File: config.mk
export PLATFORM = ihp-sg13g2
export DESIGN_NAME = cache_arbiter_flat
export DESIGN_NICKNAME = d
export VERILOG_FILES = /design/src/rtl/cache_arbiter_pkg.sv /design/src/rtl/cache_arbiter_if.sv /design/src/rtl/cache_arbiter_rr_pick2.sv /design/src/rtl/cache_arbiter.sv /design/src/flat_wrapper.sv
export SDC_FILE = /design/constraint.sdc
export NUM_CORES = 1
export LEC_CHECK = 0
export ABC_AREA = 1
export BUFFER_PORTS_ARGS = -buffer_cell sg13g2_buf_1
export CORE_ASPECT_RATIO = 1.5
export CORE_MARGIN = 22
export CORE_UTILIZATION = 46
export DETAILED_ROUTE_END_ITERATION = 6
export GPL_TIMING_DRIVEN = 0
export PLACE_DENSITY = 0.78
export REMOVE_ABC_BUFFERS = 1
export SYNTH_ARGS = -nofsm -noshare
export SYNTH_HDL_FRONTEND = slang
export SYNTH_SLANG_ARGS = --single-unit
File: constraint.sdc
create_clock -name clk -period 1.1 [get_ports clk]
set_clock_uncertainty 0.2 [all_clocks]
set_input_delay 0 -clock clk [delete_from_list [all_inputs] [get_ports clk]]
set_output_delay 0 -clock clk [all_outputs]
set_load 0.05 [all_outputs]
File: src/rtl/cache_arbiter_pkg.sv
// Shared constants for the two-port cache arbiter: FSM encoding, port indices and defaults.
package cache_arb_pkg;

    typedef logic [1:0] arb_state_t;

    localparam arb_state_t IDLE  = 2'd0;
    localparam arb_state_t ISSUE = 2'd1;
    localparam arb_state_t WAIT  = 2'd2;
    localparam arb_state_t GAP   = 2'd3;

    localparam logic P_IF   = 1'b0;
    localparam logic P_DATA = 1'b1;

    localparam int DEFAULT_TIMEOUT = 32;

endpackage

File: src/rtl/cache_arbiter_if.sv
// Requester buses of both ports plus the cache-side lines, seen from the arbiter (slave)
// and from the requesters/cache (master).
interface cache_arbiter_if #(
    parameter int d_width = 8,
    parameter int a_width = 8
);
    logic               req0;
    logic               req1;
    logic               rw0;
    logic               rw1;
    logic [a_width-1:0] addr0;
    logic [a_width-1:0] addr1;
    logic [d_width-1:0] wdata0;
    logic [d_width-1:0] wdata1;
    logic               ack0;
    logic               ack1;
    logic               err0;
    logic               err1;
    logic [d_width-1:0] rdata0;
    logic [d_width-1:0] rdata1;
    logic [a_width-1:0] c_addr;
    logic [d_width-1:0] c_wdata;
    logic               c_rw;
    logic               c_ce;
    logic [d_width-1:0] c_rdata;
    logic               c_odv;
    logic               busy;

    modport slave (
        input  req0, req1, rw0, rw1, addr0, addr1, wdata0, wdata1, c_rdata, c_odv,
        output ack0, ack1, err0, err1, rdata0, rdata1, c_addr, c_wdata, c_rw, c_ce, busy
    );

    modport master (
        output req0, req1, rw0, rw1, addr0, addr1, wdata0, wdata1, c_rdata, c_odv,
        input  ack0, ack1, err0, err1, rdata0, rdata1, c_addr, c_wdata, c_rw, c_ce, busy
    );

endinterface

File: src/rtl/cache_arbiter_rr_pick2.sv
// Two-way round-robin picker: a lone requester wins, a tie goes to the port that did not win last.
module rr_pick2
    import cache_arb_pkg::*;
(
    input  logic req0,
    input  logic req1,
    input  logic last,
    output logic valid,
    output logic winner
);

    assign valid  = req0 | req1;
    assign winner = (req0 & req1) ? ~last : (req1 ? P_DATA : P_IF);

endmodule

File: src/rtl/cache_arbiter.sv
// Round-robin arbiter sharing one cache between the fetch port (0) and the data port (1),
// with a one-cycle chip-enable gap between transactions and a watchdog abort.
module cache_arbiter
    import cache_arb_pkg::*;
#(
    parameter int d_width = 8,
    parameter int a_width = 8,
    parameter int timeout = DEFAULT_TIMEOUT
) (
    input  logic           clk,
    input  logic           clr,
    cache_arbiter_if.slave bus
);

    localparam int CW = $clog2(timeout);

    arb_state_t         state_q, state_d;
    logic               gnt_q, gnt_d;
    logic               last_q, last_d;
    logic [CW-1:0]      wdCnt_q, wdCnt_d;
    logic [a_width-1:0] cAddr_q, cAddr_d;
    logic [d_width-1:0] cWdata_q, cWdata_d;
    logic               cRw_q, cRw_d;
    logic               cCe_q;
    logic               busy_q;
    logic [d_width-1:0] rdata0_q, rdata0_d;
    logic [d_width-1:0] rdata1_q, rdata1_d;
    logic               ack0_q, ack0_d;
    logic               ack1_q, ack1_d;
    logic               err0_q, err0_d;
    logic               err1_q, err1_d;
    logic               pickValid;
    logic               pickWinner;

    rr_pick2 u_pick (
        .req0   (bus.req0),
        .req1   (bus.req1),
        .last   (last_q),
        .valid  (pickValid),
        .winner (pickWinner)
    );

    // The c_* registers double as the latched copy of the granted request.
    always_comb begin
        state_d  = state_q;
        gnt_d    = gnt_q;
        last_d   = last_q;
        wdCnt_d  = wdCnt_q;
        cAddr_d  = cAddr_q;
        cWdata_d = cWdata_q;
        cRw_d    = cRw_q;
        rdata0_d = rdata0_q;
        rdata1_d = rdata1_q;
        ack0_d   = 1'b0;
        ack1_d   = 1'b0;
        err0_d   = 1'b0;
        err1_d   = 1'b0;

        case (state_q)
            IDLE: begin
                if (pickValid) begin
                    gnt_d    = pickWinner;
                    last_d   = pickWinner;
                    cAddr_d  = (pickWinner == P_DATA) ? bus.addr1 : bus.addr0;
                    cRw_d    = (pickWinner == P_DATA) ? bus.rw1 : bus.rw0;
                    cWdata_d = cRw_d ? '0 : ((pickWinner == P_DATA) ? bus.wdata1 : bus.wdata0);
                    state_d  = ISSUE;
                end
            end
            ISSUE: begin
                wdCnt_d = '0;
                state_d = WAIT;
            end
            WAIT: begin
                if (bus.c_odv) begin
                    if (cRw_q) begin
                        if (gnt_q == P_DATA) rdata1_d = bus.c_rdata;
                        else                 rdata0_d = bus.c_rdata;
                    end
                    ack0_d  = (gnt_q == P_IF);
                    ack1_d  = (gnt_q == P_DATA);
                    state_d = GAP;
                end else if (wdCnt_q == CW'(timeout - 1)) begin
                    ack0_d  = (gnt_q == P_IF);
                    ack1_d  = (gnt_q == P_DATA);
                    err0_d  = (gnt_q == P_IF);
                    err1_d  = (gnt_q == P_DATA);
                    state_d = GAP;
                end else begin
                    wdCnt_d = wdCnt_q + 1'b1;
                end
            end
            GAP: begin
                state_d = IDLE;
            end
            default: begin
                state_d = IDLE;
            end
        endcase
    end

    // Chip enable and busy are registered from the next state so they line up with it.
    always_ff @(posedge clk) begin
        if (clr) begin
            state_q  <= IDLE;
            gnt_q    <= 1'b0;
            last_q   <= 1'b1;
            wdCnt_q  <= '0;
            cAddr_q  <= '0;
            cWdata_q <= '0;
            cRw_q    <= 1'b0;
            cCe_q    <= 1'b0;
            busy_q   <= 1'b0;
            rdata0_q <= '0;
            rdata1_q <= '0;
            ack0_q   <= 1'b0;
            ack1_q   <= 1'b0;
            err0_q   <= 1'b0;
            err1_q   <= 1'b0;
        end else begin
            state_q  <= state_d;
            gnt_q    <= gnt_d;
            last_q   <= last_d;
            wdCnt_q  <= wdCnt_d;
            cAddr_q  <= cAddr_d;
            cWdata_q <= cWdata_d;
            cRw_q    <= cRw_d;
            cCe_q    <= (state_d == ISSUE) || (state_d == WAIT);
            busy_q   <= (state_d != IDLE);
            rdata0_q <= rdata0_d;
            rdata1_q <= rdata1_d;
            ack0_q   <= ack0_d;
            ack1_q   <= ack1_d;
            err0_q   <= err0_d;
            err1_q   <= err1_d;
        end
    end

    assign bus.ack0    = ack0_q;
    assign bus.ack1    = ack1_q;
    assign bus.err0    = err0_q;
    assign bus.err1    = err1_q;
    assign bus.rdata0  = rdata0_q;
    assign bus.rdata1  = rdata1_q;
    assign bus.c_addr  = cAddr_q;
    assign bus.c_wdata = cWdata_q;
    assign bus.c_rw    = cRw_q;
    assign bus.c_ce    = cCe_q;
    assign bus.busy    = busy_q;

endmodule

File: src/flat_wrapper.sv
// flat-port wrapper written by rule: the top's interface ports become plain ports
module cache_arbiter_flat import cache_arb_pkg::*;
#(
    parameter int d_width = 8,
    parameter int a_width = 8,
    parameter int timeout = DEFAULT_TIMEOUT
)
  (clk, clr, bus_req0, bus_req1, bus_rw0, bus_rw1, bus_addr0, bus_addr1, bus_wdata0, bus_wdata1, bus_c_rdata, bus_c_odv, bus_ack0, bus_ack1, bus_err0, bus_err1, bus_rdata0, bus_rdata1, bus_c_addr, bus_c_wdata, bus_c_rw, bus_c_ce, bus_busy);
  cache_arbiter_if #(.d_width(d_width), .a_width(a_width)) bus_i ();
  input  logic clk;
  input  logic clr;
  input wire logic [$bits(bus_i.req0)-1:0] bus_req0;
  input wire logic [$bits(bus_i.req1)-1:0] bus_req1;
  input wire logic [$bits(bus_i.rw0)-1:0] bus_rw0;
  input wire logic [$bits(bus_i.rw1)-1:0] bus_rw1;
  input wire logic [$bits(bus_i.addr0)-1:0] bus_addr0;
  input wire logic [$bits(bus_i.addr1)-1:0] bus_addr1;
  input wire logic [$bits(bus_i.wdata0)-1:0] bus_wdata0;
  input wire logic [$bits(bus_i.wdata1)-1:0] bus_wdata1;
  input wire logic [$bits(bus_i.c_rdata)-1:0] bus_c_rdata;
  input wire logic [$bits(bus_i.c_odv)-1:0] bus_c_odv;
  output wire logic [$bits(bus_i.ack0)-1:0] bus_ack0;
  output wire logic [$bits(bus_i.ack1)-1:0] bus_ack1;
  output wire logic [$bits(bus_i.err0)-1:0] bus_err0;
  output wire logic [$bits(bus_i.err1)-1:0] bus_err1;
  output wire logic [$bits(bus_i.rdata0)-1:0] bus_rdata0;
  output wire logic [$bits(bus_i.rdata1)-1:0] bus_rdata1;
  output wire logic [$bits(bus_i.c_addr)-1:0] bus_c_addr;
  output wire logic [$bits(bus_i.c_wdata)-1:0] bus_c_wdata;
  output wire logic [$bits(bus_i.c_rw)-1:0] bus_c_rw;
  output wire logic [$bits(bus_i.c_ce)-1:0] bus_c_ce;
  output wire logic [$bits(bus_i.busy)-1:0] bus_busy;
  assign bus_i.req0 = bus_req0;
  assign bus_i.req1 = bus_req1;
  assign bus_i.rw0 = bus_rw0;
  assign bus_i.rw1 = bus_rw1;
  assign bus_i.addr0 = bus_addr0;
  assign bus_i.addr1 = bus_addr1;
  assign bus_i.wdata0 = bus_wdata0;
  assign bus_i.wdata1 = bus_wdata1;
  assign bus_i.c_rdata = bus_c_rdata;
  assign bus_i.c_odv = bus_c_odv;
  assign bus_ack0 = bus_i.ack0;
  assign bus_ack1 = bus_i.ack1;
  assign bus_err0 = bus_i.err0;
  assign bus_err1 = bus_i.err1;
  assign bus_rdata0 = bus_i.rdata0;
  assign bus_rdata1 = bus_i.rdata1;
  assign bus_c_addr = bus_i.c_addr;
  assign bus_c_wdata = bus_i.c_wdata;
  assign bus_c_rw = bus_i.c_rw;
  assign bus_c_ce = bus_i.c_ce;
  assign bus_busy = bus_i.busy;
  cache_arbiter #(.d_width(d_width), .a_width(a_width), .timeout(timeout)) u_core (.clk(clk), .clr(clr), .bus(bus_i));
endmodule
# After elaboration in Yosys (flattened, before gate mapping)
# Index checks and enable logic that the tools add are counted.
totals:
  ff_bits: 48
  inputBits: 47
classes:
  mux: 17
  n_reduce_logical: 10
  n_bitwise: 5
  addsub: 1
  eq_ne: 8
ops:
  columns: ["cell", "count"]
  rows:
  - ["2-to-1 mux 8 bit", 3]
  - ["2-to-1 mux 5 bit", 2]
  - ["one-hot mux 5 bit (2 select lines)", 1]
  - ["one-hot mux 2 bit (4 select lines)", 1]
  - ["AND reduction 4 bit", 2]
  - ["2-to-1 mux 1 bit", 7]
  - ["equality test 2 bit, second input constant", 3]
  - ["2-to-1 mux 2 bit", 3]
  - ["adder 5 x 1 -> 5 bit, second input constant", 1]
  - ["equality test 5 bit, second input constant", 1]
  - ["equality test 2 x 1 -> 1 bit, second input constant", 2]
  - ["!= test 2 bit, second input constant", 2]
  - ["nonzero test 2 bit", 2]
  - ["NOT 1 bit", 3]
  - ["AND reduction 3 bit", 1]
  - ["OR reduction 3 bit", 1]
  - ["logical NOT 2 bit", 1]
  - ["AND reduction 2 bit", 1]
  - ["OR reduction 2 bit", 1]
  - ["bitwise AND 1 bit", 1]
  - ["logical OR 1 bit", 1]
  - ["bitwise OR 1 bit", 1]

# Depth between registers and ports, before layout
# Gate-level depths: netlist (run 1).
depth:
  ltp_word: 6
  mapped_depth: 8

# Cells and area by module
# Synthesis (run 1) repeated with hierarchy kept, for this count alone.
unflattened:
  hier_cells: 254
  area_unflattened_um2: 4111.4
modules_own_cells:
  columns: ["mod", "instances", "cells_per_inst", "area_each_um2"]
  rows:
  - ["cache_arbiter", 1, 251, 4077.0]
  - ["rr_pick2", 1, 3, 34.5]

# Worst setup path after synthesis (run 1)
# No wires, ideal clock.
synth_timing:
  path_type: "reg-to-reg"
  startpoint: "reg u_core.cRw_q, in the netlist u_core.bus.c_rw"
  endpoint: "reg u_core.rdata1_q[3], in the netlist u_core.bus.rdata1[3]"
  n_path_buf: 1
  arrival_ns: 0.839
  setup_slack_ns: -0.062
  path_stages_with_launch: 6
  required_ns: 0.777
  cell_sequence: "dfrbpq_1 -> and3_2 -> nand2_2 -> buf_4 -> o21ai_1 -> a21oi_1"
synth_via:
  elab_chain_cells: 1
synth_rtl:
  columns: ["element", "line_no", "text"]
  rows:
  - ["start, declared", "cache_arbiter.sv:23", "logic cRw_q, cRw_d;"]
  - ["start signal, assigned", "cache_arbiter.sv:127", "cRw_q <= cRw_d;"]
  - ["AND reduction 4 bit (no source line)", null, null]
  - ["end signal, assigned", "cache_arbiter.sv:131", "rdata1_q <= rdata1_d;"]
  - ["end, declared", "cache_arbiter.sv:27", "logic [d_width-1:0] rdata1_q, rdata1_d;"]
# No other way between the ends.
# A chain may end at the register's enable or synchronous reset.

# Worst setup path after layout (run 1)
layout_timing:
  startpoint: "reg u_core.state_q[1]"
  endpoint: "reg u_core.cWdata_q[7], in the netlist u_core.bus.c_wdata[7]"
layout_via:
  elab_chain_cells: 2
layout_rtl:
  columns: ["element", "line_no", "text"]
  rows:
  - ["start, declared", "cache_arbiter.sv:17", "arb_state_t state_q, state_d;"]
  - ["start signal, assigned", "cache_arbiter.sv:121", "state_q <= state_d;"]
  - ["logical NOT 2 bit", "cache_arbiter.sv:59", "case (state_q)"]
  - ["AND reduction 2 bit (no source line)", null, null]
  - ["end signal, assigned", "cache_arbiter.sv:126", "cWdata_q <= cWdata_d;"]
  - ["end, declared", "cache_arbiter.sv:22", "logic [d_width-1:0] cWdata_q, cWdata_d;"]
# No other way between the ends.

==> flow_summary.yaml, run 1 <==
cts:
  cts_num_sinks: 48
  insertion_delay_ps: 230
  cts_tree: "done"
  ctsHtreeMaxLevel: 3
  cts_max_path_buffers: 2
  cts_root_buf: "buf_4"
  cts_made_buffers: 9
  path_clk_slew_ps: 50
grt:
  antenna_found_initial: 0
  grt_pass1_wl_um: 17000
  grt_max_degree: 9
  grt.total_usage: 0.08209
  grt_pass1_vias: 2438
  overflow: 0
logic_synthesis:
  synth_most_common_cell: "a21oi_1"
  syn-instance-count: 255
  synth.distinct_cells: 24
  ys_seq_elements: 48
  synthFlopType: "dfrbpq_1"
  seq_area_frac_synth: 0.5707
  synthesis.area_sq_mm: 0.004121
  synth_top_area_frac: 0.5707
  synth.area.top_cells: "dfrbpq_1 (57%), a21oi_1 (12%), nand2_1 (5.8%), o21ai_1 (5.7%), inv_1 (3.3%)"
  avgSynthCellArea_sq_um: 16.16
  yosys_warnings: 1
  yosysTopAreaCell: "dfrbpq_1"
  synth_common_cells: "a21oi_1 (53), dfrbpq_1 (48), nand2_1 (33), o21ai_1 (26), inv_1 (25)"
drt:
  drt-initial-drc-count: 206
  drc_errors: 0
  vias: 2566
  antenna_left: 0
  wl_um: 11930
  routed_via_density: 5.258
  firstDrtPassIters: 4
  wire_per_inst_um: 24.45
worst_setup_path:
  critical_path.max_fanout: 8
  path_delay_family: "simple AND/OR/NAND/NOR gates"
  endpoint_kind: "flop"
  worstPathCellList: "inv_4 -> o21ai_1 -> nor2_2 -> buf_8 -> and3_1 -> buf_8 -> nand2b_1 -> a21oi_1"
  cpPeakStageDelay_ps: 200
  crit_slowest_cell: "dfrbpq_2"
  path_depth: 8
  reg2reg_depth: 8
  critical_path_buf_inv_count: 3
  crit_arrival_ps: 1130
  required_ps: 1000
  crit_type: "reg2reg"
  cpMostUsedCell: "buf_8"
  startpoint_type: "flop"
power:
  power_leakage_uw: 0.1789
  max-vdd-ir-drop_mv: 8.849
  swShare: 0.2158
  power.density_mw_per_mm2: 597.4
  total_power_uw: 4087
  seq_power_share: 0.621
  p_int_uw: 3205
  p_sw_uw: 881.8
  clkPwrFrac: 0.162
  p_comb_frac: 0.218
layout:
  fin_cells: 488
  diodes: 0
  seqCellArea_sq_mm: 0.002362
  syn_to_final_growth_pct: 66.01
  nets: 537
  multi_input_area_sq_mm: 0.001604
  nFillCells: 347
  drive_gt1_frac: 0.1824
timing:
  min_period_over_period: 1.114
  drv_fanout: 0
  holdWs_ps: 44.17
  slew_viol_final: 0
  hold_viol: 0
  setup_ws_ps: -125.8
  relSlewSlack: 0.9017
  setup_viol: 41
  clock.fmax_mhz: 815.8
  fin_tns_setup_ps: -2497
  rsz0062_at_grt: "yes"
  period_needed_ps: 1226
  worst_pin_slew_ps: 246.5
floorplanning:
  die-height_um: 159.9
  start_util: 0.4731
  die_area_sq_mm: 0.01939
  ios: 86
  die_w_um: 121.3
  tap_cells: 0
  fp-row-count: 30
  core_area_sq_mm: 0.008709
placement:
  io_buffers: 85
  dp_hpwl_um: 7522
  place.gp.congestion: 0.5494
  place_inst: 397
  pre_cts_ws_ps: -670.3
outcome:
  outcome: "finished with violations"
  violations: "setup timing"
job:
  drv_cap: 0
min_path:
  holdPathStages: 7
  hp-class: "in2reg"
[power by group through the flow]
stage                     clock, uW  combinational [uW]  sequential, uW
after CTS                       671                 738            2530
after global routing            731                 948            2540
after detailed placement          0                 543            2560
after floorplan                   0                 221            2690
after global placement            0                 504            2550
final                           661                 889            2540
[cells by family (layout without fill, tap and decap cells)]
group           Yosys count  count (layout)  share of synthesized area
compound gates           79              79                     0.1739
buf+inv                  40             226                    0.06957
flops                    48              48                     0.5707
other cells               1              48                   0.001761
simple gates             87              87                     0.1841
[per-layer routing]
metal	wire, um	share of wire	vias up	track usage
Metal3	3955	0.33	94	0.09684
Metal5	0	0	-	0
Metal2	7417	0.62	1166	0.2484
Metal1	-	-	1306	-
Metal4	557	0.047	0	0
[registers in the layout, indices dropped and copies added (netlist names)]
signal              count
u_core.bus.ack0         1
u_core.bus.ack1         1
u_core.bus.busy         1
u_core.bus.c_addr       8
u_core.bus.c_ce         1
u_core.bus.c_rw         1
u_core.bus.c_wdata      8
u_core.bus.err0         1
u_core.bus.err1         1
u_core.bus.rdata0       8
u_core.bus.rdata1       8
u_core.gnt_q            1
u_core.last_q           1
u_core.state_q          2
u_core.wdCnt_q          5
[stage by stage]
step | instance area, sq um | utilization
2_1_floorplan | 4340 | -
3_3_place_gp | 4957 | 0.5692
3_5_place_dp | 5117 | 0.5875
4_1_cts | 6467 | 0.7425
5_1_grt | 6840 | 0.7854
6_report | 6840 | 0.7854
[layout make-up]
cell class	instances	area share
inverters	28	0.02838
flip-flops and latches	48	0.3454
clock buffers	9	0.01910
tie cells	48	0.05093
multi-input cells	166	0.2345
repair buffers	189	0.3218
[worst paths after layout]
kind                                            from               endpoint  slack [ps]
worst min-delay path                        bus_req1  u_core.bus.c_wdata[0]          40
worst max-delay path               u_core.state_q[1]  u_core.bus.c_wdata[7]        -130
worst min register to register  u_core.bus.rdata0[5]   u_core.bus.rdata0[5]          90
worst max register to register     u_core.state_q[1]  u_core.bus.c_wdata[7]        -130
[placed cells by master (no fill, tap or decap), types with 2 or more instances in the layout]
master	instances
buf_1	116
tiehi	48
dlygate4sd3_1	46
dfrbpq_1	42
a21oi_1	39
nand2_1	27
o21ai_1	26
inv_1	21
nand2_2	15
a21oi_2	14
buf_4	13
nand2b_1	12
buf_8	11
nand3_1	7
buf_2	7
nor2b_1	6
dfrbpq_2	6
nor2_1	5
buf_16	5
nor2b_2	4
inv_2	3
nand4_1	3
inv_4	2
nor2_2	2
inv_8	2
nor3_2	2
[what timing repair did]
item	4_1_cts	5_1_grt
pin swaps	9	21
resized for setup	56	44
setup buffers	38	12
hold buffers	40	6
gates cloned	0	0
endpoints found under the hold margin	44	10
endpoints found under the setup margin	44	46
[worst min-delay path, delay by kind of cell]
| family | cells | cell delay (ps) |
|---|---|---|
| AO/OA/AOI/OAI | 2 | 90 |
| buffers and inverters | 2 | 170 |
| AND/OR/NAND/NOR | 3 | 190 |
(Power assumes the default switching activity.)
==> inputs of run 2 (changes only) <==
Settings changed: SETUP_SLACK_MARGIN from default to 0.4.
==> flow_summary.yaml, run 2 (synthesis results as in run 1) <==
cts:
  cts_max_path_buffers: 2
  cts_made_buffers: 9
  path_clk_slew_ps: 60
  cts_root_buf: "buf_4"
  ctsHtreeMaxLevel: 3
  cts_tree: "done"
  hold_buffers: 24
  cts_num_sinks: 48
  insertion_delay_ps: 240
layout:
  nFillCells: 225
  fin_cells: 507
  syn_to_final_growth_pct: 86.22
  drive_gt1_frac: 0.3767
  diodes: 0
  final_common_cell: "buf_1"
  final_cell_mix: "buf_1 (105), buf_8 (56), tiehi (48)"
  nets: 556
timing:
  setup_viol: 48
  min_period_over_period: 1.241
  slew_viol_final: 0
  hold_viol: 16
  holdWs_ps: -171.2
  fin_tns_setup_ps: -7913
  clock.fmax_mhz: 732.8
  setup_ws_ps: -264.7
  rsz0062_at_grt: "yes"
  period_needed_ps: 1365
  drv_fanout: 0
  worst_pin_slew_ps: 214.0
  relSlewSlack: 0.9147
worst_setup_path:
  r2r-start: "u_core.state_q[0]"
  required_ps: 1000
  r2r_end: "u_core.bus.rdata1[0]"
  crit_type: "reg2reg"
  startpoint_type: "flop"
  critical_path.max_fanout: 3
  crit_arrival_ps: 1270
  r2r_slack_ps: -260
  endpoint_kind: "flop"
  reg2reg_depth: 9
min_path:
  holdPathEnd: "u_core.bus.c_wdata[0]"
  hp-class: "in2reg"
  hold_start: "bus_wdata0[0]"
  holdPathStages: 4
floorplanning:
  core_area_sq_mm: 0.008709
  die-height_um: 159.9
  die_w_um: 121.3
  die_area_sq_mm: 0.01939
  start_util: 0.4731
  ios: 86
  tap_cells: 0
  fp-row-count: 30
drt:
  antenna_left: 0
  routed_via_density: 5.905
  firstDrtPassIters: 4
  drc_errors: 0
  vias: 2994
  wire_per_inst_um: 31.88
  drt-initial-drc-count: 272
  wl_um: 16160
placement:
  io_buffers: 85
  place_inst: 397
  place.gp.congestion: 0.5494
  dp_hpwl_um: 7522
power:
  seq_power_share: 0.584
  p_comb_frac: 0.253
  power.density_mw_per_mm2: 575.4
  p_int_uw: 3384
  max-vdd-ir-drop_mv: 6.718
  p_sw_uw: 1031
  clkPwrFrac: 0.163
  power_leakage_uw: 0.1686
  swShare: 0.2335
job:
  drv_cap: 0
outcome:
  outcome: "finished with violations"
  violations: "hold timing, setup timing"
grt:
  grt_pass1_wl_um: 20050
  grt.total_usage: 0.09893
  overflow: 0
  grt_pass1_vias: 2667
  antenna_found_initial: 0
  grt_max_degree: 9
## run 2: changes by cell type in the layout (fill, tap and decap cells not counted), moves of 4 or more
cell / delta
a21oi_1: -11
a21oi_2: +11
buf_1: -11
buf_2: +8
buf_8: +45
dfrbpq_1: -36
dfrbpq_2: +36
dlygate4sd3_1: -22
nand2_1: -4
nand2_2: +4
## run 2: through the flow
| stage | area (sq um) | utilization | power [uW] | worst slack (ps) | hold slack (ps) |
|---|---|---|---|---|---|
| after CTS | 7245 | 0.8319 | 4163 | -129.2 | -183.3 |
| after floorplan | 4340 | - | 2910 | -264.6 | -147.3 |
| final | 7673 | 0.8810 | 4415 | -264.7 | -171.2 |
| after detailed placement | 5117 | 0.5875 | 3101 | -670.3 | -26.19 |
| after global routing | 7673 | 0.8810 | 4529 | -287.8 | -180.1 |
| after global placement | 4957 | 0.5692 | 3058 | -733.7 | -25.34 |
## run 2: metal layers
metal	wire, um	vias up	track usage
Metal5	46	-	0
Metal4	2258	13	0.01472
Metal3	4823	241	0.1042
Metal2	9036	1403	0.3005
Metal1	-	1337	-
## run 2: cell type report
class | instances | area, sq um | share of cell area
Multi-Input combinational cell | 166 | 1675 | 0.2183
Timing Repair Buffer | 208 | 2912 | 0.3795
Sequential cell | 48 | 2428 | 0.3164
Inverter | 28 | 179.6 | 0.02341
Tie cell | 48 | 348.4 | 0.04540
Clock buffer | 9 | 130.6 | 0.01703
## run 2: worst max-delay path by stage
stage          slack [ps]               endpoint               from  cells after the start
2_1_floorplan        -260   u_core.bus.c_addr[0]  u_core.state_q[1]                      6
3_3_place_gp         -730   u_core.bus.c_addr[1]  u_core.state_q[1]                      6
3_5_place_dp         -670  u_core.bus.c_wdata[3]      u_core.last_q                     11
4_1_cts              -130  u_core.bus.c_wdata[7]      u_core.last_q                     11
5_1_grt              -290   u_core.bus.rdata0[1]  u_core.state_q[0]                     10
6_report             -260   u_core.bus.rdata1[0]  u_core.state_q[0]                      9
## run 2: power groups by stage
stage	clock network (uW)	logic (uW)	registers [uW]
floorplan	0	221	2690
global placement	0	504	2550
detailed placement	0	543	2560
CTS	672	921	2570
global route	770	1180	2580
finish	718	1120	2580
## run 2: what timing repair did
item                                    CTS  global route
setup buffers                            58            19
endpoints found under the setup margin   87            87
gates resized for setup                 227            56
hold endpoints to repair                 45            16
pin swaps                                15            21
## run 2: worst max-delay path, stage by stage, from the launching register on
cell      delay [ps]
dfrbpq_2         200
inv_2             40
nand2_2           80
inv_4             40
and3_2           160
nand2_2           90
buf_8            120
buf_16            70
o21ai_1          140
a21oi_1           80
==> inputs of run 3 (changes only) <==
Settings changed: CORE_ASPECT_RATIO 1.5 to 1.25.
==> flow_summary.yaml, run 3 (synthesis results as in run 1) <==
placement:
  place.gp.congestion: 0.5496
  place_inst: 399
  dp_hpwl_um: 7275
  io_buffers: 85
  place_area_sq_mm: 0.005131
floorplanning:
  fp-row-count: 27
  die_w_um: 128.7
  ios: 86
  core_area_sq_mm: 0.008622
  die-height_um: 149.8
  die_area_sq_mm: 0.01927
  start_util: 0.4779
  tap_cells: 0
grt:
  grt.total_usage: 0.08115
  grt_pass1_wl_um: 16730
  antenna_found_initial: 0
  overflow: 0
  grt_max_degree: 9
  grt_pass1_vias: 2375
worst_setup_path:
  reg2reg_depth: 9
  crit_type: "reg2reg"
  r2r-start: "u_core.state_q[0]"
  required_ps: 1010
  critical_path.max_fanout: 8
  crit_arrival_ps: 1190
  r2r_slack_ps: -180
  startpoint_type: "flop"
  endpoint_kind: "flop"
  r2r_end: "u_core.bus.rdata0[4]"
  critPathLaunch: "u_core.state_q[0]"
drt:
  firstDrtPassIters: 4
  drt-initial-drc-count: 237
  wire_per_inst_um: 26.39
  wl_um: 13120
  drc_errors: 0
  vias: 2657
  routed_via_density: 5.346
  antenna_left: 0
layout:
  drive_gt1_frac: 0.3461
  syn_to_final_growth_pct: 80.93
  final_common_cell: "buf_1"
  nFillCells: 269
  seqCellArea_sq_mm: 0.002426
  multi_input_area_sq_mm: 0.001642
  final_cell_area_sq_mm: 0.007455
  final_cell_mix: "buf_1 (106), buf_8 (50), tiehi (48)"
  diodes: 0
  nets: 546
  fin_cells: 497
min_path:
  hold_start: "bus_wdata0[3]"
  holdPathStages: 4
  holdPathEnd: "u_core.bus.c_wdata[3]"
  hp-class: "in2reg"
cts:
  path_clk_slew_ps: 50
  ctsHtreeMaxLevel: 3
  cts_root_buf: "buf_4"
  cts_made_buffers: 9
  cts_tree: "done"
  insertion_delay_ps: 240
  hold_buffers: 24
  cts_max_path_buffers: 2
  cts_num_sinks: 48
power:
  power.density_mw_per_mm2: 574.1
  power_leakage_uw: 0.1636
  max-vdd-ir-drop_mv: 9.740
timing:
  holdWs_ps: -174.2
  drv_fanout: 0
  period_needed_ps: 1277
  clock.fmax_mhz: 782.9
  hold_viol: 15
  min_period_over_period: 1.161
  relSlewSlack: 0.9078
  worst_pin_slew_ps: 231.1
  slew_viol_final: 0
  setup_viol: 47
  setup_ws_ps: -177.3
  rsz0062_at_grt: "yes"
outcome:
  violations: "hold timing, setup timing"
  outcome: "finished with violations"
job:
  drv_cap: 0
## run 3: changes by cell type in the layout (fill, tap and decap cells not counted), sizes merged
cell,delta
buf,-10
## run 3: report_power, final
part / switching (uW) / internal (uW)
clock network: 391 / 301
logic: 493 / 521
registers: 57.6 / 2520
total: 941 / 3340
## run 3: layout make-up
| type | count | area share |
|---|---|---|
| timing repair buffer | 198 | 0.3665 |
| sequential | 48 | 0.3254 |
| multi-input combinational | 166 | 0.2202 |
| tie | 48 | 0.04673 |
| inverter | 28 | 0.02361 |
| clock buffer | 9 | 0.01752 |
## run 3: worst max-delay path: stages, from the launching register on
cell and delay, ps:
dfrbpq_2 200, inv_2 30, nand2_2 80, inv_4 40
and3_2 150, nand2_2 60, buf_8 90, buf_16 80
o21ai_1 130, a21oi_1 80
## run 3: per-layer routing
metal / track usage / wire (um) / vias up
Metal1: - / - / 1318
Metal2: 0.2315 / 7936 / 1226
Metal3: 0.1085 / 4606 / 113
Metal4: 0 / 574 / 0
Metal5: 0 / 0 / -
## run 3: through the flow
stage / TNS, ps / util / power (uW) / setup WS, ps / hold slack (ps)
after global placement: -16110 / 0.5749 / 3060 / -733.1 / -25.66
after floorplan: -5692 / - / 2910 / -264.6 / -147.3
after detailed placement: -14120 / 0.5951 / 3100 / -651.6 / -21.89
after CTS: -2975 / 0.7971 / 4112 / -129.6 / -182.8
after global routing: -6828 / 0.8647 / 4411 / -229.7 / -175.0
final: -4620 / 0.8647 / 4280 / -177.3 / -174.2
## run 3: how the worst max path moves through the flow
stage | endpoint | slack (ps) | cells past startpoint
2_1_floorplan | u_core.bus.c_addr[0] | -260 | 6
3_3_place_gp | u_core.bus.c_addr[4] | -730 | 6
3_5_place_dp | u_core.bus.c_wdata[7] | -650 | 11
4_1_cts | u_core.bus.c_wdata[7] | -130 | 11
5_1_grt | u_core.bus.rdata0[3] | -230 | 9
6_report | u_core.bus.rdata0[4] | -180 | 9
## run 3: what timing repair did
| item | in CTS | in global routing |
|---|---|---|
| resized for setup | 198 | 60 |
| endpoints found under the setup margin | 87 | 87 |
| hold endpoints to repair | 46 | 17 |
| setup buffers | 38 | 27 |
| pin swaps | 6 | 16 |
